### src/rtl/switch_conditioner.sv
// Four-switch synchronizer and debouncer with edge pulses and a single-entry event register.
// Latency: a level change shows on sw_stable DEBOUNCE_CNT+2 edges after it is sampled. An unacked event holds and later changes raise evt_overrun.
module switch_conditioner #(
    parameter int DEBOUNCE_CNT = 16,
    parameter int CNT_W        = 8
) (
    input  logic       clock_in,
    input  logic       reset,
    input  logic [3:0] switch,
    output logic [3:0] sw_stable,
    output logic [3:0] sw_rise,
    output logic [3:0] sw_fall,
    output logic       evt_valid,
    output logic [3:0] evt_data,
    input  logic       evt_ack,
    output logic       evt_overrun
);
    localparam logic [CNT_W-1:0] CNT_MAX = CNT_W'(DEBOUNCE_CNT - 1);

    logic [3:0]       sync1;
    logic [3:0]       sync2;
    logic [CNT_W-1:0] cnt     [4];
    logic [CNT_W-1:0] cnt_nxt [4];
    logic [3:0]       stable_nxt;
    logic             upd;

    // Any return of sync2 to the stable level restarts that bit's count.
    always_comb begin
        stable_nxt = sw_stable;
        for (int i = 0; i < 4; i++) begin
            cnt_nxt[i] = '0;
            if (sync2[i] != sw_stable[i]) begin
                if (cnt[i] == CNT_MAX) begin
                    stable_nxt[i] = sync2[i];
                end else begin
                    cnt_nxt[i] = cnt[i] + CNT_W'(1);
                end
            end
        end
    end

    assign upd = (stable_nxt != sw_stable);

    always_ff @(posedge clock_in) begin
        if (reset) begin
            sync1       <= '0;
            sync2       <= '0;
            for (int i = 0; i < 4; i++) begin
                cnt[i] <= '0;
            end
            sw_stable   <= '0;
            sw_rise     <= '0;
            sw_fall     <= '0;
            evt_valid   <= 1'b0;
            evt_data    <= '0;
            evt_overrun <= 1'b0;
        end else begin
            sync1     <= switch;
            sync2     <= sync1;
            for (int i = 0; i < 4; i++) begin
                cnt[i] <= cnt_nxt[i];
            end
            sw_stable <= stable_nxt;
            sw_rise   <= stable_nxt & ~sw_stable;
            sw_fall   <= ~stable_nxt & sw_stable;
            // An ack that coincides with a new update hands over straight to the new snapshot.
            if (evt_valid) begin
                if (evt_ack && upd) begin
                    evt_data <= stable_nxt;
                end else if (evt_ack) begin
                    evt_valid   <= 1'b0;
                    evt_overrun <= 1'b0;
                end else if (upd) begin
                    evt_overrun <= 1'b1;
                end
            end else if (upd) begin
                evt_valid <= 1'b1;
                evt_data  <= stable_nxt;
            end
        end
    end
endmodule

### config.mk
export PLATFORM = ihp-sg13g2
export DESIGN_NAME = switch_conditioner
export DESIGN_NICKNAME = d
export VERILOG_FILES = /design/src/rtl/switch_conditioner.sv
export SDC_FILE = /design/constraint.sdc
export NUM_CORES = 1
export LEC_CHECK = 0
export CORE_ASPECT_RATIO = 0.5
export CORE_MARGIN = 30
export CORE_UTILIZATION = 45
export CTS_CLUSTER_SIZE = 8
export DETAILED_ROUTE_END_ITERATION = 10
export DONT_BUFFER_PORTS = 1
export GPL_TIMING_DRIVEN = 0
export PLACE_DENSITY = 0.75
export SLEW_MARGIN = 5
export SYNTH_ARGS = -nofsm -noshare
export SYNTH_HDL_FRONTEND = slang
export SYNTH_SLANG_ARGS = --single-unit
export TNS_END_PERCENT = 50
### constraint.sdc
create_clock -name clock_in -period 1 [get_ports clock_in]
set_input_delay 0.1 -clock clock_in [delete_from_list [all_inputs] [get_ports clock_in]]
set_output_delay 0.1 -clock clock_in [all_outputs]
set_load 0.03 [all_outputs]
# == Yosys cells after proc, flatten, opt, wreduce, memory -nomap -nowiden ==
# Memory sizes are Yosys's and may differ from the RTL's.
# Index checks and enable logic that the tools add are counted.
# classes
reduce_logical,5
n_eq_ne,10
mux,32
add_sub_neg,4
n_div,0
magnitude_cmp,0
mul,0
n_shift,0
bitwise_logic,9
# ops
operator,n
two-way mux 8 bit,12
"adder 8 x 1 -> 8 bit, second input constant",4
"== test 8 x 4 -> 1 bit, second input constant",4
two-way mux 1 bit,17
two-way mux 4 bit,3
bitwise AND 4 bit,2
inverter 4 bit,2
!= test 1 bit,4
!= test 4 bit,1
bitwise OR 1 bit,4
nonzero test 2 bit,2
AND reduction 3 bit,1
"!= test 2 x 1 -> 1 bit, second input constant",1
AND reduction 2 bit,1
logical AND 1 bit,1
inverter 1 bit,1
# word_totals
mem_count,1
elab_cells,69
romBits,0
out_inout_bits,18
ram_bits,32
regBits,26
inputBits,7
latchBits,0
# memory_table
name,words,width,read_ports,rd_ports_with_merged_regs,wr,line_no,rtl
cnt,4,8,4,0,4,22,logic [CNT_W-1:0] cnt [4];

# == Depth between registers and ports, before layout ==
# Gate-level depths: netlist (run 1).
# depth
ltp_word,7
mapped_depth,6
ltp_nobuf,5

# == Least setup slack after synthesis (run 1) ==
# Ideal clock, no wire load.
# synth_path
path_kind,reg2reg
start,register sw_stable[1]
end,register evt_data[0]
n_path_buf,0
setup_time_ps,122
synth_period_minus_slack_ps,1001
path_stages_with_launch,6
slack_ps,-1
t_arrival_ps,879
t_required_ps,878
path_cell_list,dfrbpq_1 > xor2_1 > nand3_1 > nand4_1 > nand2_2 > mux2_1
# synth_via
elab_chain_cells,6
elab_cells_between_ends,8
classes_between,eq/ne (3); mux (2); reduce/logical (3)
# synth_rtl
element,line_no,rtl
start: declaration,10,"output logic [3:0] sw_stable,"
start signal: assignment,63,sw_stable <= stable_nxt;
two-way mux 1 bit / != test 1 bit (equally long branches),"33, 32",
two-way mux 1 bit,32,if (sync2[i] != sw_stable[i]) begin
!= test 4 bit *,42,assign upd = (stable_nxt != sw_stable);
logical AND 1 bit,68,if (evt_ack && upd) begin
!= test 2 x 1 -> 1 bit (no source line),-,
AND reduction 2 bit (no source line) *,-,
end signal: assignment,69,evt_data <= stable_nxt;
end signal: assignment,78,evt_data <= stable_nxt;
end: declaration,14,"output logic [3:0] evt_data,"
# Every way passes the cells marked *; elsewhere a longest branch is shown, timed or not.
# A chain may end at the register's enable or synchronous reset.

==> impl_results.md, run 1 <==
* Run status: finished with violations
* Violated checks: fanout limit, setup timing
* Final #Nets at 326
* Share of total power consumed by net switching at 14.5%
* Share of final-layout standard cells stronger than drive strength 1 at 14.8%
* Leakage at 266 nW
* Fraction of the yosys area taken by sequential cells at 61.5%
* Vias after detailed routing at 1645
* Maximum fanout encountered on the critical timing path at 6
* Number of I/O port buffers at 0
* Clock latency reported for the late side of the worst-skew pair at 290 ps
* Final setup margin at -93.7 ps
* Overall routing resource usage at 3.66%
* Share of synthesized cell area in and, or, nand and nor gates at 21.0%
* Routability congestion estimate at 0.475
* Compound-gate portion of the synthesized area at 0.864%
* Switching power at 968 µW
* Combinational family with the most area after synthesis: simple AND/OR/NAND/NOR gates
* Portion of total power attributed to sequential cells at 47.5%
* Measured slew at the worst slew-check pin at 221 ps
* First-pass iteration count of the detailed router at 4
* Portion of netlist area occupied by mux cells at 3.93%
* Number of flip-flops and latches in the synthesized netlist at 58
* Grt peak-use layer: Metal2
* Critical path required time at 1170 ps
* Path category of the worst min-delay check: input pin to flop
* Row cnt at 18
* Clock tree from TritonCTS: built
* Setup-failing EPs final at 7
* Netlist cell types at 25
* Total Neg Setup Slack at -448 ps
* Crit path time final at 1090 ps
* Maximum clock insertion buffer count at 2
* Cell area after synthesis at 0.00462 mm²
* Kind of start point of the critical path: flop
* Final Routed Wirelength at 6.92 mm
* Clock tree root buffer cell: sg13g2_buf_8
* Die width at 203 µm
* Gate power share at 1.3%
* Wire length of the first global-routing pass at 11.2 mm
* Metal4 track demand over resource in global routing at 0%
* Max H-tree Level at 4
* Peak ir drop on the vdd network at 7.66 mV
* P_int at 5.71 mW
* Via count of the first global-routing pass at 1777
* Antenna cells at 0
* Unrepaired setup endpoints after global routing: yes
* Xor and xnor area share after synthesis at 9.43%
* Final worst-path cycle share at 109%
* Metal3 layer usage reported by global route at 5.63%
* Std-Cell Core Area at 0.00970 mm²
* Die H at 132 µm
* Pwr dens at 1090 mW/mm²
* Num CTS Buffers at 17
* Number of well taps at 0
* CP arrival at 1260 ps
* Iteration-0 DRC count of the detailed router at 44
* DRC violation count after routing at 0
* Detail Placement HPWL at 4.94 mm
* Antenna violations before repair at 0
* Initial standard-cell utilization of the core at 47.6%
* Number of top-level pins at 25
* Final Max Slew Viols at 0
* Fmax at 914 MHz
* Detail Route Antenna Nets at 0
* Number of max-fanout violations in the final report at 1
* Metal2 capacity usage during global routing at 9.45%
* # placed instances at 284
* Total overflow reported by the global router at 0
* Crit end category: flop
* Wire length per cell after detailed routing at 20.8 µm
* Skew final at 4.04 ps
* CTS clock-pin slew for the worst setup and hold paths at 30 ps
* Mean Syn Cell Area at 20.6 µm²
* Worst max-slew margin expressed relative to the limit at 91.2%
* Number of clock sinks seen by CTS at 58
* Design Power at 6.67 mW
* Largest net degree at the start of global routing at 17
* Non-filler instance count after layout at 332
* Full die area at 0.0268 mm²
* Instance count of the mapped netlist at 224
* Startpoint-to-endpoint class of the critical path: flop to flop
* Yosys synthesis warning count at 1
* Vias per inst at 4.95
* Final hold violation count at 0
* Clk network pwr share at 51.1%
* Number of max-cap violations at 0
* Area growth syn-to-layout at 32.9%
worst max-delay path, cell delays in order (launching register included):
cell             delay (ps)
sg13g2_dfrbpq_1         200
sg13g2_and4_1           200
sg13g2_buf_8            100
sg13g2_nand3_1           80
sg13g2_nand4_1          100
sg13g2_nand2_2          130
sg13g2_mux2_1           160
worst paths after layout:
check                  from           to  slack [ps]  cells after the start
hold / removal      evt_ack  evt_overrun           7                      3
setup reg to reg  cnt[0][2]  evt_data[1]         -90                      6
setup / recovery  cnt[0][2]  evt_data[1]         -90                      6
hold reg to reg    sync1[1]     sync2[1]         260                      1
registers in the layout, indices dropped and copies added (netlist names):
signal,cells
sw_rise,4
evt_data,4
cnt,32
sw_stable,4
evt_valid,1
sync2,4
sync1,4
sw_fall,4
evt_overrun,1
cell type report:
cell class                 count  area (µm²)
multi-input combinational    146        1630
buffer                         7         102
inverter                      12        65.3
tie                           58         421
timing repair buffer          19         212
sequential                    58        2860
clock buffer                  26         815
clock inverter                 6        32.7
fill                         477        3560
power by group through the flow:
stage / clock network (mW) / registers (mW) / logic, mW
6_report: 3.41 / 3.17 / 0.0889
3_3_place_gp: 0 / 3.20 / 0.0593
2_1_floorplan: 0 / 3.19 / 0.0524
3_5_place_dp: 0 / 3.20 / 0.0642
5_1_grt: 3.55 / 3.17 / 0.101
4_1_cts: 3.45 / 3.17 / 0.0841
cell usage in the layout, fill, tap and decap left out, types with 3 or more instances in the layout:
cell | synthesis | final
sg13g2_and4_1 | 4 | 4
sg13g2_buf_1 | 3 | 21
sg13g2_buf_16 | 0 | 16
sg13g2_buf_2 | 2 | 3
sg13g2_buf_8 | 1 | 4
sg13g2_dfrbpq_1 | 58 | 46
sg13g2_dfrbpq_2 | 0 | 12
sg13g2_dlygate4sd3_1 | 0 | 7
sg13g2_inv_1 | 12 | 18
sg13g2_mux2_1 | 10 | 10
sg13g2_nand2_1 | 8 | 8
sg13g2_nand2_2 | 5 | 5
sg13g2_nand2b_1 | 7 | 7
sg13g2_nand3_1 | 12 | 12
sg13g2_nand4_1 | 5 | 5
sg13g2_nor2_1 | 30 | 30
sg13g2_nor2_2 | 4 | 4
sg13g2_nor2b_1 | 13 | 13
sg13g2_nor4_1 | 8 | 8
sg13g2_nor4_2 | 4 | 4
sg13g2_tiehi | 1 | 58
sg13g2_xnor2_1 | 6 | 6
sg13g2_xor2_1 | 24 | 24
repair_timing:
| action | CTS | global route |
|---|---|---|
| pin swaps | 7 | 5 |
| hold endpoints to repair | 7 | 0 |
| hold buffers | 7 | 0 |
| resized for setup | 13 | 2 |
| endpoints found under the setup margin | 7 | 18 |
| setup buffers | 9 | 0 |
cells in the mapped netlist (all sizes together):
cell type	number	area, µm²
nor2b	13	118
dfrbpq	58	2840
nor3	2	18.1
mux2	10	181
nand4	5	54.4
nand3	12	109
xnor2	6	87.1
a21o	1	12.7
nor2	34	261
nand2b	7	63.5
nor4	12	174
inv	12	65.3
and4	4	58.1
o21ai	1	9.07
xor2	24	348
tiehi	1	7.26
a21oi	2	18.1
nand2	13	112
buf	7	78.0
per-stage QoR:
| stage | utilization (%) | setup slack (ps) | hold slack, ps | area, µm² |
|---|---|---|---|---|
| 6_report | 63.3 | -93.7 | 6.50 | 6140 |
| 4_1_cts | 63.2 | -89.2 | 3.85 | 6130 |
| 3_3_place_gp | 51.9 | -191 | 192 | 5030 |
| 2_1_floorplan | - | 7.10 | 190 | 5030 |
| 3_5_place_dp | 52.1 | -239 | 193 | 5050 |
| 5_1_grt | 63.3 | -192 | 38.8 | 6140 |
cells by family (layout without fill, tap and decap cells):
family,after synthesis,in the layout
AO/OA/AOI/OAI,4,4
XOR/XNOR,30,30
buffers and inverters,19,70
flip-flops,58,58
multiplexers,10,10
other,1,58
AND/OR/NAND/NOR,102,102
layer usage:
metal   wire (µm)  part of all wire, %  vias to the layer above
Metal1          -                    -                      937
Metal2       4250                   61                      700
Metal3       2640                   38                        8
Metal4         26                 0.38                        0
Metal5          0                    0                        -
Note: power is estimated with default switching activity, not from simulation.
==> run 2: changes to the inputs <==
--- a/config.mk
+++ b/config.mk
@@ -12,7 +12,7 @@
 export DETAILED_ROUTE_END_ITERATION = 10
 export DONT_BUFFER_PORTS = 1
 export GPL_TIMING_DRIVEN = 0
-export PLACE_DENSITY = 0.75
+export PLACE_DENSITY = 0.73
 export SLEW_MARGIN = 5
 export SYNTH_ARGS = -nofsm -noshare
 export SYNTH_HDL_FRONTEND = slang
==> constraint.sdc (replaced) <==
create_clock -name clock_in -period 1.4 [get_ports clock_in]
set_input_delay 0.14 -clock clock_in [delete_from_list [all_inputs] [get_ports clock_in]]
set_output_delay 0.14 -clock clock_in [all_outputs]
set_load 0.03 [all_outputs]
==> impl_results.md, run 2 (synthesis gave the netlist of run 1 again) <==
* Largest net degree at the start of global routing at 17 (unchanged)
* First-pass iteration count of the detailed router at 4 (unchanged)
* Skew final at 4.52 ps (+0.482 ps)
* Critical path required time at 1570 ps (+400 ps)
* Full die area at 0.0268 mm² (unchanged)
* Final #Nets at 314 (-3.7%)
* Metal2 capacity usage during global routing at 9.67% (+0.21 points)
* Die H at 132 µm (unchanged)
* Leakage at 283 nW (+6.4%)
* Total overflow reported by the global router at 0 (unchanged)
* Gates resized, CTS repair at 0 (-13)
* Maximum fanout encountered on the critical timing path at 4 (-2)
* Final Routed Wirelength at 6.59 mm (-4.8%)
* Startpoint-to-endpoint class of the critical path: flop to flop
* Worst max-slew margin expressed relative to the limit at 89.3% (-1.9 points)
* Sequence of cells on the critical path: xor2_1 -> nand3_1 -> nand4_1 -> nand2_2 -> mux2_1
* Total Neg Setup Slack at 0 ps (+448 ps)
* Vias after detailed routing at 1582 (-3.8%)
* Worst hold path stage count at 2 (-1)
* Iteration-0 DRC count of the detailed router at 51 (+16%)
* Clock latency reported for the late side of the worst-skew pair at 290 ps (about the same)
* CP arrival at 1440 ps (+180 ps)
* Via count of the first global-routing pass at 1689 (-5.0%)
* DRC violation count after routing at 0 (unchanged)
* Violated checks: fanout limit
* Final worst-path cycle share at 91.1% (-18 points)
* Share of final-layout standard cells stronger than drive strength 1 at 10.9% (-3.8 points)
* Number of I/O port buffers at 0 (unchanged)
* Metal4 track demand over resource in global routing at 0% (unchanged)
* Number of max-cap violations at 0 (unchanged)
* Detail Route Antenna Nets at 0 (unchanged)
* Clock tree root buffer cell: sg13g2_buf_8
* WHS Endpoint: evt_overrun
* Setup-failing EPs final at 0 (-7)
* Clock tree from TritonCTS: built
* Final hold violation count at 0 (unchanged)
* Kind of start point of the critical path: flop
* Num CTS Buffers at 17 (unchanged)
* Slowest CP cell: sg13g2_dfrbpq_1
* Vias per inst at 5.09 (+2.7%)
* Wire length per cell after detailed routing at 21.2 µm (+1.7%)
* Maximum clock insertion buffer count at 2 (unchanged)
* Run status: finished with violations
* Portion of total power attributed to sequential cells at 48.7% (+1.2 points)
* Grt peak-use layer: Metal2
* Fmax at 784 MHz (-14%)
* Antenna violations before repair at 0 (unchanged)
* CTS clock-pin slew for the worst setup and hold paths at 30 ps (about the same)
* Antenna cells at 0 (unchanged)
* Metal3 layer usage reported by global route at 4.88% (-0.75 points)
* Routability congestion estimate at 0.478 (+0.59%)
* Max H-tree Level at 4 (unchanged)
* Die width at 203 µm (unchanged)
* Hold path startpoint: evt_ack
* Number of clock sinks seen by CTS at 58 (unchanged)
* Overall routing resource usage at 3.50% (-0.16 points)
* Largest Register: cnt
* Number of setup buffers added after CTS at 0 (-9)
* Peak ir drop on the vdd network at 9.35 mV (+22%)
* Crit path time final at 1280 ps (+182 ps)
* Largest register FFs at 32 (unchanged)
* Peak per-stage delay on the critical path at 310 ps (+110 ps)
* P_int at 4.00 mW (-30%)
* Gate power share at 1.2% (about the same)
* Path category of the worst min-delay check: input pin to flop
* Wire length of the first global-routing pass at 10.5 mm (-6.4%)
* Unrepaired setup endpoints after global routing: no
* Worst Reg2Reg Path Length in Cells at 5 (-1)
* Switching power at 658 µW (-32%)
* Commonest non-fill, non-tap cells in the layout: 58 x sg13g2_dfrbpq_1, 58 x sg13g2_tiehi, 30 x sg13g2_nor2_1
* Measured slew at the worst slew-check pin at 268 ps (+47.4 ps)
* Worst hold slack at 18.4 ps (+11.9 ps)
* Share of total power consumed by net switching at 14.1% (-0.38 points)
* Startpoint of the lowest-slack register-to-register path: sw_stable[3]
* Crit end category: flop
* Clk network pwr share at 50.1% (-1.0 points)
* Row cnt at 18 (unchanged)
* Area growth syn-to-layout at 27.8%
* Std-Cell Core Area at 0.00970 mm² (unchanged)
* Pwr dens at 789 mW/mm² (-27%)
* Number of max-fanout violations in the final report at 1 (unchanged)
* Detail Placement HPWL at 4.91 mm (-0.60%)
* Capture point of the worst reg-to-reg path: evt_data[2]
* Final Max Slew Viols at 0 (unchanged)
* Number of top-level pins at 25 (unchanged)
* Number of well taps at 0 (unchanged)
* Slack of the worst reg-to-reg path at 120 ps (+220 ps)
* Initial standard-cell utilization of the core at 47.6% (unchanged)
[run 2: per-stage QoR]
stage	utilization (%)	instances	power (mW)	instance area, µm²	setup slack (ps)
after floorplan	-	281	2.32	5030	399
after global placement	51.9	281	2.33	5030	165
after detailed placement	52.1	284	2.33	5050	121
after CTS	60.8	311	4.68	5900	109
after global routing	60.8	311	4.76	5900	22.2
final	60.8	311	4.65	5900	125
[run 2: layer usage]
layer	wire [µm]	share of wire [%]	vias up
Metal1	-	-	905
Metal2	4050	61	666
Metal3	2500	38	11
Metal4	36	0.55	0
Metal5	0	0	-
[run 2: cell type report]
| class | instances | area [µm²] |
|---|---|---|
| multi-input cells | 146 | 1630 |
| plain buffers | 7 | 78.0 |
| inverters | 12 | 65.3 |
| clock inverters | 6 | 32.7 |
| clock buffers | 17 | 749 |
| fillers | 453 | 3800 |
| repair buffers | 7 | 87.1 |
| flip-flops and latches | 58 | 2840 |
| tie cells | 58 | 421 |
[run 2: how the worst max path moves through the flow]
stage                       startpoint     endpoint  slack [ps]  depth (start not counted)
after global routing      sw_stable[3]  evt_data[1]          20                          5
after global placement    sw_stable[3]  evt_data[1]         170                          5
final                     sw_stable[3]  evt_data[2]         120                          5
after CTS                 sw_stable[3]  evt_data[1]         110                          5
after floorplan           sw_stable[1]  evt_data[0]         400                          5
after detailed placement  sw_stable[3]  evt_data[1]         120                          5
[run 2: timing repair]
action                     CTS  global route
hold endpoints to repair     4             0
hold buffers                 4             0
setup endpoints to repair    0             0
[run 2: critical path, delay by kind of cell, from the launching register on]
family        cells  cell delay, ps
xor+xnor          1             140
mux               1             190
simple gates      3             520
flops             1             310
[run 2: power groups by stage]
stage | clock network (mW) | logic, mW | registers (mW)
3_5_place_dp | 0 | 0.0457 | 2.28
6_report | 2.33 | 0.0550 | 2.27
4_1_cts | 2.37 | 0.0529 | 2.26
2_1_floorplan | 0 | 0.0375 | 2.28
3_3_place_gp | 0 | 0.0423 | 2.28
5_1_grt | 2.43 | 0.0635 | 2.27
==> run 3: changes to the inputs <==
--- a/config.mk
+++ b/config.mk
@@ -8,6 +8,7 @@
 export CORE_ASPECT_RATIO = 0.5
 export CORE_MARGIN = 30
 export CORE_UTILIZATION = 45
+export CTS_BUF_LIST = sg13g2_buf_4
 export CTS_CLUSTER_SIZE = 8
 export DETAILED_ROUTE_END_ITERATION = 10
 export DONT_BUFFER_PORTS = 1
==> impl_results.md, run 3 (synthesis gave the netlist of run 1 again) <==
* Crit end category: flop
* Number of max-cap violations at 0 (unchanged)
* Detail Route Antenna Nets at 0 (unchanged)
* Clock tree root buffer cell: sg13g2_buf_4
* Wire length per cell after detailed routing at 20.5 µm (-3.4%)
* Setup-failing EPs final at 0 (unchanged)
* Initial standard-cell utilization of the core at 47.6% (unchanged)
* Number of clock sinks seen by CTS at 58 (unchanged)
* Die H at 132 µm (unchanged)
* P_int at 2.72 mW (-32%)
* Unrepaired setup endpoints after global routing: no
* Vias per inst at 5.08 (-0.19%)
* Path category of the worst min-delay check: input pin to flop
* Measured slew at the worst slew-check pin at 266 ps (-2.55 ps)
* Clk network pwr share at 26.6% (-24 points)
* Row cnt at 18 (unchanged)
* Worst setup slack after placement at 121 ps (unchanged)
* Final Routed Wirelength at 6.36 mm (-3.4%)
* Pwr dens at 584 mW/mm² (-26%)
* Startpoint-to-endpoint class of the critical path: flop to flop
* Full die area at 0.0268 mm² (unchanged)
* Gate power share at 1.7% (+0.5 points)
* Peak ir drop on the vdd network at 3.17 mV (-66%)
* Final Max Slew Viols at 0 (unchanged)
* Total Neg Setup Slack at 0 ps (unchanged)
* Number of well taps at 0 (unchanged)
* Wire length of the first global-routing pass at 10.4 mm (-1.4%)
* CTS clock-pin slew for the worst setup and hold paths at 40 ps (about the same)
* Final worst-path cycle share at 90.4% (-0.69 points)
* CP arrival at 1420 ps (-20 ps)
* Critical path required time at 1560 ps (about the same)
* Die width at 203 µm (unchanged)
* Finished Core Util at 55.6% (-5.2 points)
* Clock latency reported for the late side of the worst-skew pair at 270 ps (-20 ps)
* Number of I/O port buffers at 0 (unchanged)
* Maximum fanout encountered on the critical timing path at 4 (unchanged)
* Routed length on Metal2 at 3.80 mm (-6.2%)
* Via count of the first global-routing pass at 1703 (+0.83%)
* Clock tree from TritonCTS: built
* Peak per-stage delay on the critical path at 310 ps (about the same)
* Worst max-slew margin expressed relative to the limit at 89.4% (+0.10 points)
* Skew final at 3.87 ps (-0.647 ps)
* Sum of Metal3 wire segment lengths after detailed routing at 2.48 mm (-0.96%)
* Final #Nets at 314 (unchanged)
* Commonest non-fill, non-tap cells in the layout: 58 x sg13g2_dfrbpq_1, 58 x sg13g2_tiehi, 30 x sg13g2_nor2_1
* Crit path time final at 1270 ps (-9.63 ps)
* Number of max-fanout violations in the final report at 1 (unchanged)
* Design Power at 3.15 mW (-32%)
* Routability congestion estimate at 0.478 (unchanged)
* Vias after detailed routing at 1579 (-0.19%)
* Kind of start point of the critical path: flop
* Iteration-0 DRC count of the detailed router at 78 (+53%)
* DRC violation count after routing at 0 (unchanged)
* Largest net degree at the start of global routing at 17 (unchanged)
* Number of top-level pins at 25 (unchanged)
* Fmax at 790 MHz (+0.76%)
* Final setup margin at 134 ps (+9.63 ps)
* Largest Register: cnt
* Leakage at 295 nW (+4.2%)
* Violated checks: fanout limit
* Filler instances at 504 (+11%)
* Sequence of cells on the critical path: xor2_1 -> nand3_1 -> nand4_1 -> nand2_2 -> mux2_1
* Largest delay share family, worst path: simple AND/OR/NAND/NOR gates
* Run status: finished with violations
* Slowest CP cell: sg13g2_dfrbpq_1
* Maximum clock insertion buffer count at 2 (unchanged)
* Total overflow reported by the global router at 0 (unchanged)
* Antenna violations before repair at 0 (unchanged)
* Antenna cells at 0 (unchanged)
* Share of total power consumed by net switching at 13.5% (-0.61 points)
* Buffers and inverters on the worst path at 0 (unchanged)
* Share of final-layout standard cells stronger than drive strength 1 at 10.9% (unchanged)
* Max H-tree Level at 4 (unchanged)
* Worst hold slack at 28.6 ps (+10.2 ps)
* Final hold violation count at 0 (unchanged)
* Area growth syn-to-layout at 16.9%
* Detail Placement HPWL at 4.91 mm (unchanged)
* Std-Cell Core Area at 0.00970 mm² (unchanged)
* Metal4 WL at 84 µm (+130%)
* Largest register FFs at 32 (unchanged)
* Switching power at 426 µW (-35%)
* First-pass iteration count of the detailed router at 4 (unchanged)
* Portion of total power attributed to sequential cells at 71.7% (+23 points)
* Num CTS Buffers at 17 (unchanged)
* Overall routing resource usage at 3.42% (-0.079 points)
==> run 3: cell types whose count changed in the layout (fill, tap and decap cells not counted) <==
cell	before	now
sg13g2_buf_16	16	0
sg13g2_buf_4	1	18
sg13g2_buf_8	2	1
==> run 3: worst reg2reg max path: cells and delay by family, from the launching register on <==
family,cells,stage delay (ps)
multiplexers,1,190
flip-flops,1,310
AND/OR/NAND/NOR,3,510
XOR/XNOR,1,140
==> run 3: power by group through the flow <==
stage | registers [mW] | logic, mW | clock network (mW)
floorplan | 2.28 | 0.0375 | 0
global placement | 2.28 | 0.0423 | 0
detailed placement | 2.28 | 0.0457 | 0
CTS | 2.26 | 0.0528 | 0.867
global route | 2.26 | 0.0636 | 0.928
finish | 2.26 | 0.0548 | 0.837
==> run 3: final timing paths <==
kind	startpoint	to	cells past startpoint	slack [ps]
worst max register to register	sw_stable[3]	evt_data[2]	5	130
worst min register to register	sync1[0]	sync2[0]	1	260
worst max-delay path	sw_stable[3]	evt_data[2]	5	130
worst min-delay path	evt_ack	evt_overrun	2	30
==> run 3: final cells by class <==
type                       instances  area, µm²  area share [%]
clock buffer                      17        247            4.57
tie                               58        421            7.80
inverter                          12       65.3            1.21
buffer                             7       78.0            1.45
multi-input combinational        146       1630            30.1
sequential                        58       2840            52.6
timing repair buffer               7       87.1            1.61
clock inverter                     6       32.7           0.605
==> run 3: metrics by stage <==
| step | cell area, µm² | cells |
|---|---|---|
| 2_1_floorplan | 5030 | 281 |
| 3_3_place_gp | 5030 | 281 |
| 3_5_place_dp | 5050 | 284 |
| 4_1_cts | 5400 | 311 |
| 5_1_grt | 5400 | 311 |
| 6_report | 5400 | 311 |
==> run 3: what timing repair did <==
| action | in CTS | in global routing |
|---|---|---|
| hold endpoints to repair | 4 | 0 |
| gates resized for setup | 0 | 0 |
| setup buffers | 0 | 0 |
| hold buffers | 4 | 0 |
==> run 3: per-layer routing <==
layer	part of all wire, %	up-vias	track usage (%)
Metal3	39	16	5.02
Metal5	0	-	0
Metal2	60	661	9.13
Metal4	1.3	0	0
Metal1	-	902	-
